<file path="config.mk">
export PLATFORM = asap7
export DESIGN_NAME = b2bcd_arbiter
export DESIGN_NICKNAME = d
export VERILOG_FILES = /design/src/rtl/b2bcd_arbiter.sv
export SDC_FILE = /design/constraint.sdc
export NUM_CORES = 1
export LEC_CHECK = 0
export BUFFER_PORTS_ARGS = -buffer_cell BUFx2_ASAP7_75t_R
export CAP_MARGIN = 5
export CORE_MARGIN = 1.5
export CORE_UTILIZATION = 47
export CORNER = WC
export CTS_BUF_LIST = BUFx8_ASAP7_75t_R
export DETAILED_ROUTE_END_ITERATION = 8
export PLACE_DENSITY = 0.92
export SETUP_SLACK_MARGIN = 30.0
export SYNTH_ARGS = -nofsm -noshare
export SYNTH_HDL_FRONTEND = slang
export SYNTH_SLANG_ARGS = --single-unit
</file>
<file path="constraint.sdc">
# times in ps, capacitances in fF
create_clock -name clk -period 328 [get_ports clk]
set_input_delay 0 -clock clk [delete_from_list [all_inputs] [get_ports clk]]
set_output_delay 0 -clock clk [all_outputs]
set_load 5 [all_outputs]
</file>
<file path="src/rtl/b2bcd_arbiter.sv">
// b2bcd_arbiter: round-robin arbiter sequencing N_REQ requesters through one shared B2BCD converter
module b2bcd_arbiter #(
    parameter int N_REQ  = 4,
    parameter int SETTLE = 1
) (
    input  logic                       clk,
    input  logic                       rst,
    input  logic [N_REQ-1:0]           req,
    input  logic [8*N_REQ-1:0]         data_in,
    output logic [N_REQ-1:0]           ack,
    output logic [11:0]                bcd_out,
    output logic [$clog2(N_REQ)-1:0]   grant_id,
    output logic                       busy,
    output logic [7:0]                 conv_bin,
    input  logic [3:0]                 conv_hundreds,
    input  logic [3:0]                 conv_tens,
    input  logic [3:0]                 conv_ones
);
    localparam int IW = $clog2(N_REQ);
    typedef enum logic [1:0] {IDLE, WAIT, ACK} state_t;
    state_t state_q, state_d;
    logic [IW-1:0] ptr_q, ptr_d, grant_q, grant_d, win;
    logic [3:0] cnt_q, cnt_d;
    logic [7:0] bin_q, bin_d;
    logic [11:0] bcd_q, bcd_d;
    logic [N_REQ-1:0] ack_q, ack_d;
    logic settled;
    function automatic int wrap(input int v);
        return v >= N_REQ ? v - N_REQ : v;
    endfunction
    // scanning from the far end lets the closest-to-ptr requester overwrite the rest
    always_comb begin
        win = '0;
        for (int k = N_REQ - 1; k >= 0; k--)
            if (req[wrap(int'(ptr_q) + k)]) win = IW'(wrap(int'(ptr_q) + k));
    end
    assign settled = cnt_q == 4'(SETTLE - 1);
    always_ff @(posedge clk)
        if (rst) begin
            state_q <= IDLE;
            ptr_q   <= '0;
            grant_q <= '0;
            cnt_q   <= '0;
            bin_q   <= '0;
            bcd_q   <= '0;
            ack_q   <= '0;
        end else begin
            state_q <= state_d;
            ptr_q   <= ptr_d;
            grant_q <= grant_d;
            cnt_q   <= cnt_d;
            bin_q   <= bin_d;
            bcd_q   <= bcd_d;
            ack_q   <= ack_d;
        end
    always_comb begin
        state_d = state_q == IDLE ? (|req ? WAIT : IDLE)
                : state_q == WAIT ? (settled ? ACK : WAIT)
                : IDLE;
    end
    always_comb begin
        ptr_d   = ptr_q;
        grant_d = grant_q;
        cnt_d   = cnt_q;
        bin_d   = bin_q;
        bcd_d   = bcd_q;
        ack_d   = '0;
        if (state_q == IDLE && |req) begin
            grant_d = win;
            bin_d   = data_in[8*int'(win) +: 8];
            cnt_d   = '0;
        end
        if (state_q == WAIT) begin
            cnt_d = cnt_q + 4'd1;
            if (settled) begin
                bcd_d          = {conv_hundreds, conv_tens, conv_ones};
                ack_d[grant_q] = 1'b1;
            end
        end
        if (state_q == ACK)
            ptr_d = int'(grant_q) == N_REQ - 1 ? '0 : grant_q + IW'(1);
    end
    assign ack      = ack_q;
    assign bcd_out  = bcd_q;
    assign grant_id = grant_q;
    assign conv_bin = bin_q;
    assign busy     = state_q != IDLE;
endmodule

</file>
==> results_dict.tcl, run 1 <==
set metrics [dict create \
    synthXorXnorAreaFrac 0.0121 \
    cts_root_buffer "BUFx8" \
    drive_above_1_share 0.557 \
    peakVddDrop_v 0.00274 \
    slew_headroom 0.609 \
    finalNonFillerCells 377 \
    max_freq_mhz 2650 \
    cap_violations 0 \
    drt_wl_total_um 691 \
    clk_latency_ps 67 \
    synth-main-ff-cell "DFFHQNx1" \
    use_m3 0.147 \
    layout_setup_ws_ps -49.4 \
    place.gp.congestion 0.528 \
    grt_use_m2 0.144 \
    coreArea_um2 54.7 \
    period_share 1.15 \
    worst-setup-path-type "flip-flop to flip-flop" \
    cts.sinks 34 \
    synth_comb_area_leader "compound AO/OA/AOI/OAI gates" \
    die_x_um 10.5 \
    yosys_warnings 1 \
    fp.dieH_um 10.5 \
    fin_nets 372 \
    clkPwrFrac 0.256 \
    syn_inst 225 \
    synth.distinct_cells 24 \
    grt_max_degree 14 \
    htree_num_levels 2 \
    area_delta_synth_final_pct 38.7 \
    synth_simple_gate_area_frac 0.201 \
    netSwitchingPower_w 0.000106 \
    vias_per_cell 6.47 \
    worst_pin_slew_ps 125 \
    first_pass_iters 3 \
    place_inst 348 \
    io_buffers 76 \
    seqCellArea_um2 9.91 \
    cts_tree "built" \
    initial_core_util 0.486 \
    avgSynthCellArea_um2 0.118 \
    cp.required_ps 376 \
    power.share.combinational 0.376 \
    clk_pin_slew_ps 22 \
    fin_worst_skew_ps 2.54 \
    hold_viol 0 \
    route.detailed.drc 0 \
    grt_pass1_vias 2416 \
    p_leak_nw 473 \
    die_area_um2 111 \
    wl_per_cell_um 1.83 \
    grt_busiest_layer "M3" \
    power_frac_seq 0.368 \
    rows 27 \
    final_max_slew_viol_count 0 \
    cellPowerDensity_nw_per_um2 9040 \
    cts_buffers 5 \
    fillers 290 \
    rsz0062_at_grt "yes" \
    synth_area_um2 26.6 \
    endpoint_kind "flip-flop" \
    min_path_type "input port to flip-flop" \
    cp_max_fo 6 \
    ant_nets 0 \
    io_pins 77 \
    dpl_worst_slack_ps -52.4 \
    fin_crit_ps 377 \
    crit_arrival_ps 425 \
    setup_viol 9 \
    antenna_cells 0 \
    synth_fp_nets 275 \
    synth-compound-area-share 0.277 \
    violations "negative setup slack" \
    synth_adder_area_share 0 \
    multi_input_area_um2 13.7 \
    ys_ff_latch 34 \
    vias 2441 \
    status "complete, but fails checks" \
    grt_pass1_wl_um 1080 \
    swShare 0.316 \
    yosysSeqAreaShare 0.373 \
    use_m4 0.0237 \
    drt_first_iter_violations 58 \
    post-dp-hpwl_um 499 \
    grt_overflow 0 \
    startpoint_type "flip-flop" \
    p_int_w 0.000228 \
    cts_buffer_depth 2 \
    async_flop_share 0 \
    grtUsageTotal 0.0761 \
]
## worst max-delay path, cell delays in order, from the launching register on
cell,delay [ps]
DFFHQNx1,92
AND2x2,43
AO21x1,39
AOI221x1,56
AND4x2,64
AO21x1,26
AO222x2,38
## final timing paths
| check | cells after the start | from | to | slack [ps] |
|---|---|---|---|---|
| setup / recovery | 6 | ptr_q[1] | conv_bin[6] | -49 |
| hold / removal | 3 | data_in[6] | conv_bin[6] | 8 |
| setup reg to reg | 6 | ptr_q[1] | conv_bin[6] | -49 |
| hold reg to reg | 1 | grant_id[0] | ack[0] | 117 |
## area by class of cell
| cell class | instances | area share |
|---|---|---|
| Clock inverter | 2 | 0.00395 |
| Sequential cell | 34 | 0.269 |
| Clock buffer | 6 | 0.0284 |
| Inverter | 35 | 0.0430 |
| Tap cell | 54 | 0.0427 |
| Multi-Input combinational cell | 131 | 0.372 |
| Timing Repair Buffer | 115 | 0.241 |
## metrics by stage
stage                     hold slack, ps  total power [W]  cell area (um^2)  TNS (ps)  utilization
after global routing                6.64         0.000343              36.9      -498        0.675
after CTS                           6.08         0.000330              36.4      -285        0.665
after detailed placement            56.1         0.000240              33.5      -405        0.613
after floorplan                     11.9         0.000219              27.2      -330            -
final                               7.74         0.000334              36.9      -404        0.675
after global placement              55.8         0.000239              33.5      -343        0.613
## flip-flops by register name, indices dropped and copies added (netlist names)
name      flops
ptr_q         2
cnt_q         4
conv_bin      8
ack           4
bcd_out      12
state_q       2
grant_id      2
## layout by cell type (no fill, tap or decap), types with 5 or more instances in the layout
cell type	count
AND2x2	15
AND3x1	11
AO21x1	34
AO222x2	8
BUFx2	104
BUFx3	5
BUFx6f	6
BUFx8	6
DFFHQNx1	34
INVx1	33
NAND2x1	9
NOR2x1	11
OA211x2	17
## power by group through the flow
stage / Combinational [W] / Clock [W] / Sequential, W
after global placement: 0.000113 / 0 / 0.000126
after global routing: 0.000130 / 0.0000887 / 0.000124
final: 0.000125 / 0.0000854 / 0.000123
after detailed placement: 0.000114 / 0 / 0.000126
after floorplan: 0.0000931 / 0 / 0.000125
after CTS: 0.000121 / 0.0000860 / 0.000123
## kinds of logic after synthesis
| kind of cell | Yosys count |
|---|---|
| compound gates | 67 |
| xor+xnor | 2 |
| buf+inv | 63 |
| flops | 34 |
| simple gates | 59 |
## per-layer routing
layer | wire length (um) | vias to the layer above
M1 | - | 947
M2 | 226 | 1243
M3 | 318 | 180
M4 | 59 | 69
M5 | 86 | 2
M6 | 0 | 0
M7 | 0 | -
## cell usage after synthesis (2+ instances only)
library cell / n / area (um^2)
AND3x1: 12 / 1.05
INVx1: 34 / 1.49
AND2x2: 16 / 1.40
OA211x2: 17 / 1.98
AOI21x1: 2 / 0.233
AO21x1: 34 / 2.97
OR4x1: 2 / 0.204
OA21x2: 3 / 0.306
OR3x1: 3 / 0.262
NAND2x1: 11 / 0.962
DFFHQNx1: 34 / 9.91
BUFx2: 26 / 1.90
AO222x2: 8 / 1.40
AND4x2: 2 / 0.233
NOR2x1: 11 / 0.962
XOR2x2: 2 / 0.321
## timing repair
action | in CTS | in global routing
gates cloned | 3 | 1
hold endpoints to repair | 12 | 0
hold buffers | 12 | 0
pin swaps | 1 | 5
endpoints found under the setup margin | 28 | 27
resized for setup | 7 | 7
setup buffers | 2 | 3
Note: power is estimated with default switching activity, not from simulation.
==> inputs of run 2 (changes only) <==
Settings changed: SETUP_SLACK_MARGIN 30.0 to 10.0.
==> run 2 against run 1 <==
Effect of this change:
- the flow still finishes with violations (negative setup slack)
- setup slack got worse by 1.4 ps
- total power fell by 6.1%
- via count fell by 4.8%
- sequential power barely moved
- critical endpoint is now conv_bin[3]
==> results_dict.tcl, run 2 (synthesis gave the netlist of run 1 again) <==
set metrics [dict create \
    die_x_um 10.5 \
    power_frac_seq 0.393 \
    post-dp-hpwl_um 514 \
    largest_reg_flops 12 \
    rows 27 \
    rsz0062_at_grt "yes" \
    layout_setup_ws_ps -50.8 \
    area_delta_synth_final_pct 32.6 \
    hold_viol 0 \
    drt_wl_total_um 649 \
    cts_tree "built" \
    grt_pass1_vias 2364 \
    crit_arrival_ps 441 \
    place.gp.congestion 0.508 \
    wl_per_cell_um 1.77 \
    clk_pin_slew_ps 21 \
    drive_above_1_share 0.538 \
    cp_max_fo 6 \
    finalNonFillerCells 366 \
    total_power_w 0.000313 \
    netSwitchingPower_w 0.000101 \
    max_freq_mhz 2640 \
    min_path_type "input port to flip-flop" \
    hold_slack_ps 6.36 \
    layout_common_cells "103 x BUFx2, 34 x AO21x1, 34 x DFFHQNx1, 33 x INVx1, 17 x OA211x2" \
    power.share.combinational 0.366 \
    first_pass_iters 4 \
    cp.required_ps 390 \
    cts_root_buffer "BUFx8" \
    cpMostUsedCell "AO21x1" \
    route.detailed.drc 0 \
    status "complete, but fails checks" \
    postPlaceCellArea_um2 33.1 \
    worst-path-buf-inv 1 \
    worst_pin_slew_ps 116 \
    io_buffers 76 \
    htree_num_levels 2 \
    swShare 0.322 \
    crit_family "compound AO/OA/AOI/OAI gates" \
    clkPwrFrac 0.242 \
    fin_worst_skew_ps 2.85 \
    clk_latency_ps 67 \
    setup_viol 8 \
    grtUsageTotal 0.0733 \
    fin_util 0.645 \
    place_inst 344 \
    final_max_slew_viol_count 0 \
    period_share 1.15 \
    grt_max_degree 16 \
    slowest_delay_ps 97 \
    fin_crit_ps 379 \
    startpoint_type "flip-flop" \
    path_cells "INVx1 > AO21x1 > AOI221x1 > AND4x2 > AO21x1 > AO222x2" \
    worst-setup-path-type "flip-flop to flip-flop" \
    cts.sinks 34 \
    antenna_cells 0 \
    p_leak_nw 440 \
    initial_core_util 0.486 \
    die_area_um2 111 \
    fp.dieH_um 10.5 \
    slew_headroom 0.636 \
    endpoint_kind "flip-flop" \
    grt_pass1_wl_um 1040 \
    vias 2324 \
    grt_overflow 0 \
    violations "negative setup slack" \
    p_int_w 0.000212 \
    cap_violations 0 \
    io_pins 77 \
    cts_buffer_depth 2 \
    peakVddDrop_v 0.00203 \
    slowest_stage "DFFHQNx1" \
    cts_buffers 5 \
    coreArea_um2 54.7 \
    cellPowerDensity_nw_per_um2 8880 \
    ant_nets 0 \
    final_common_cell "BUFx2" \
    drt_first_iter_violations 53 \
    fin_nets 362 \
    design_area_um2 35.3 \
    vias_per_cell 6.35 \
]
-- run 2: layout make-up --
| type | instances | area (um^2) |
|---|---|---|
| fillers | 314 | 19.4 |
| multi-input cells | 130 | 13.5 |
| flip-flops and latches | 34 | 9.91 |
| repair buffers | 106 | 7.77 |
| well taps | 54 | 1.57 |
| inverters | 35 | 1.56 |
| clock buffers | 5 | 0.875 |
| clock inverters | 2 | 0.117 |
-- run 2: repair_timing --
item | CTS | global route
hold buffers | 12 | 0
pin swaps | 0 | 0
endpoints found under the setup margin | 10 | 11
gates resized for setup | 2 | 1
cloned | 2 | 0
setup buffers | 1 | 0
hold endpoints to repair | 12 | 0
-- run 2: layer usage --
metal	vias up	wire length (um)	GRT usage
M7	-	0	0
M6	0	0	0
M5	0	70	0.0487
M4	62	62	0.0299
M3	172	308	0.148
M2	1164	208	0.132
M1	926	-	-
-- run 2: power groups by stage --
stage | Clock, W | Combinational [W] | Sequential [W]
4_1_cts | 0.0000763 | 0.000115 | 0.000123
2_1_floorplan | 0 | 0.0000927 | 0.000125
3_3_place_gp | 0 | 0.000109 | 0.000126
5_1_grt | 0.0000794 | 0.000120 | 0.000124
3_5_place_dp | 0 | 0.000111 | 0.000126
6_report | 0.0000757 | 0.000115 | 0.000123
-- run 2: path summary, 6_finish.rpt --
kind,from,endpoint,slack (ps),cells after the start
hold / removal,rst,cnt_q[2],6,3
hold reg to reg,grant_id[0],ack[2],117,1
setup reg to reg,ptr_q[1],conv_bin[3],-51,6
setup / recovery,ptr_q[1],conv_bin[3],-51,6
-- run 2: through the flow --
stage,worst slack [ps],TNS [ps]
after global routing,-58.0,-438
after global placement,-40.5,-321
after floorplan,-43.7,-330
final,-50.8,-370
after detailed placement,-48.4,-381
after CTS,-43.2,-330
-- run 2: worst min-delay path: stages --
cell	delay, ps
BUFx2	21
INVx1	35
AND3x1	36
==> inputs of run 3 (changes only) <==
Settings changed: ABC_AREA set to 1, CORE_UTILIZATION 47 to 49.
==> run 3 against run 2 <==
Effect of this change:
- the run still ends with negative setup slack unresolved
- cell area up 35%
- clock skew up 0.12 ps
- routed wire length up 42%
- register-to-register slack worse by 90 ps
- first-iteration DRC count down 23%
- total power grew 130%
- synthesized area rose by 23%
- global-route usage rose by 1.2 points
- maximum frequency is 19% lower
- critical path depth increased by 5
- highest routed layer unchanged
==> results_dict.tcl, run 3 <==
set metrics [dict create \
    hold_viol 0 \
    grt_overflow 0 \
    cts_root_buffer "BUFx8" \
    slew_headroom 0.742 \
    fp.dieH_um 11.2 \
    endpoint_kind "flip-flop" \
    antenna_cells 0 \
    drt_wl_total_um 921 \
    finalNonFillerCells 492 \
    postPlaceCellArea_um2 41.7 \
    wl_per_cell_um 1.87 \
    status "complete, but fails checks" \
    place_inst 426 \
    final_max_slew_viol_count 0 \
    clk_pin_slew_ps 22 \
    m3_length_um 498 \
    grtUsageTotal 0.0849 \
    worst-setup-path-type "flip-flop to flip-flop" \
    peakVddDrop_v 0.00416 \
    drive_above_1_share 0.553 \
    fin_worst_skew_ps 2.97 \
    ys_ff_latch 34 \
    grt_max_degree 15 \
    fin_crit_ps 469 \
    routed-wl-m4_um 68 \
    route.detailed.drc 0 \
    p_leak_nw 603 \
    drt_first_iter_violations 41 \
    coreArea_um2 63.8 \
    area_delta_synth_final_pct 45.5 \
    cp_max_fo 6 \
    synth.distinct_cells 27 \
    synth.top_cells.by_area "DFFHQNx1 30%, AOI21x1 11%, OAI21x1 10%" \
    cellPowerDensity_nw_per_um2 15300 \
    largest_reg_flops 12 \
    m2Wirelength_um 280 \
    layout_common_cells "150 x BUFx2, 43 x INVx1, 34 x DFFHQNx1, 31 x AOI21x1, 28 x OAI21x1" \
    synth_area_um2 32.8 \
    vias_per_cell 6.15 \
    rsz0062_at_grt "yes" \
    min_path_type "input port to flip-flop" \
    first_pass_iters 4 \
    syn_inst 275 \
    yosys_warnings 1 \
    synthTopCellsByCount "46 x INVx1, 34 x DFFHQNx1, 31 x AOI21x1" \
    synthMostInstantiatedCell "INVx1" \
    cts_buffers 5 \
    period_share 1.43 \
    seqCellArea_um2 9.91 \
    io_pins 77 \
    io_buffers 76 \
    design_area_um2 47.7 \
    dpl_worst_slack_ps -132 \
    async_flop_share 0 \
    clk_latency_ps 66 \
    violations "negative setup slack" \
    cts_tree "built" \
    max_freq_mhz 2130 \
    cap_violations 0 \
    htree_num_levels 2 \
    synth_fp_nets 325 \
    fillers 280 \
    die_x_um 11.2 \
    worst_pin_slew_ps 82.5 \
    rows 29 \
    place.gp.congestion 0.547 \
    layout_setup_ws_ps -141 \
    fin_nets 484 \
    startpoint_type "flip-flop" \
    grt_pass1_vias 3069 \
    die_area_um2 125 \
    initial_core_util 0.514 \
    synth-main-ff-cell "DFFHQNx1" \
    cts.sinks 34 \
    cp.required_ps 373 \
    grt_pass1_wl_um 1370 \
    setup_viol 10 \
    avgSynthCellArea_um2 0.119 \
    yosysTopAreaCell "DFFHQNx1" \
    crit_arrival_ps 514 \
    post-dp-hpwl_um 605 \
    synth_top_area_share 0.302 \
    cts_buffer_depth 2 \
    final_common_cell "BUFx2" \
    vias 3028 \
    yosysSeqAreaShare 0.302 \
    ant_nets 0 \
    multi_input_area_um2 19.4 \
]
run 3: stage by stage:
| stage | utilization | TNS, ps | hold WS (ps) | total power [W] |
|---|---|---|---|---|
| after floorplan | - | -1227 | 17.1 | 0.000516 |
| after global placement | 0.653 | -1130 | 42.7 | 0.000603 |
| after detailed placement | 0.653 | -1232 | 43.0 | 0.000610 |
| after CTS | 0.737 | -1200 | 0.714 | 0.000707 |
| after global routing | 0.747 | -1396 | 2.63 | 0.000751 |
| final | 0.747 | -1275 | 1.36 | 0.000731 |
run 3: timing repair:
action                                 in CTS  in global routing
gates resized for setup                     5                  9
setup buffers                               2                  2
endpoints found under the hold margin      22                  0
pin swaps                                   4                  1
cloned                                      1                  2
setup endpoints to repair                  23                 23
hold buffers                               52                  0
run 3: path summary, 6_finish.rpt:
path	from	to	slack, ps	cells after the start
worst max-delay path	ptr_q[0]	conv_bin[1]	-141	11
worst min-delay path	data_in[30]	conv_bin[6]	1	5
worst max register to register	ptr_q[0]	conv_bin[1]	-141	11
worst min register to register	conv_bin[5]	conv_bin[5]	99	2
run 3: cells by family after synthesis:
logic type / count (synthesis) / synth area share
buffers and inverters: 67 / 0.120
AO/OA/AOI/OAI: 99 / 0.338
XOR/XNOR: 2 / 0.00978
AND/OR/NAND/NOR: 73 / 0.229
flip-flops: 34 / 0.302
run 3: area by class of cell:
cell class,count,area share
sequential,34,0.208
multi-input combinational,175,0.408
clock buffer,6,0.0220
inverter,50,0.0492
tap,58,0.0354
clock inverter,1,0.00153
timing repair buffer,167,0.275
timing repair inverter,1,0.00153
run 3: power by group:
group,leakage [nW],total (W),switching [W],internal [W]
Sequential,92.0,0.000179,0.0000183,0.000160
Clock,20.9,0.0000832,0.0000337,0.0000494
Combinational,490,0.000469,0.000270,0.000198
run 3: metal layers:
layer	vias up	track usage	part of all wire
M7	-	0	0
M6	0	0	0
M4	64	0.0249	0.074
M1	1198	-	-
M5	0	0.0450	0.079
M2	1589	0.145	0.30
M3	177	0.194	0.54
run 3: critical path: stages (launching register included):
cell and delay (ps):
DFFHQNx1 101, BUFx3 54, NAND2x2 29, AOI21x1 30
BUFx2 38, NOR2x1 21, NOR2x1 28, NAND2x2 32
INVx2 36, AOI21x1 28, NOR2x1 25, AOI21x1 21
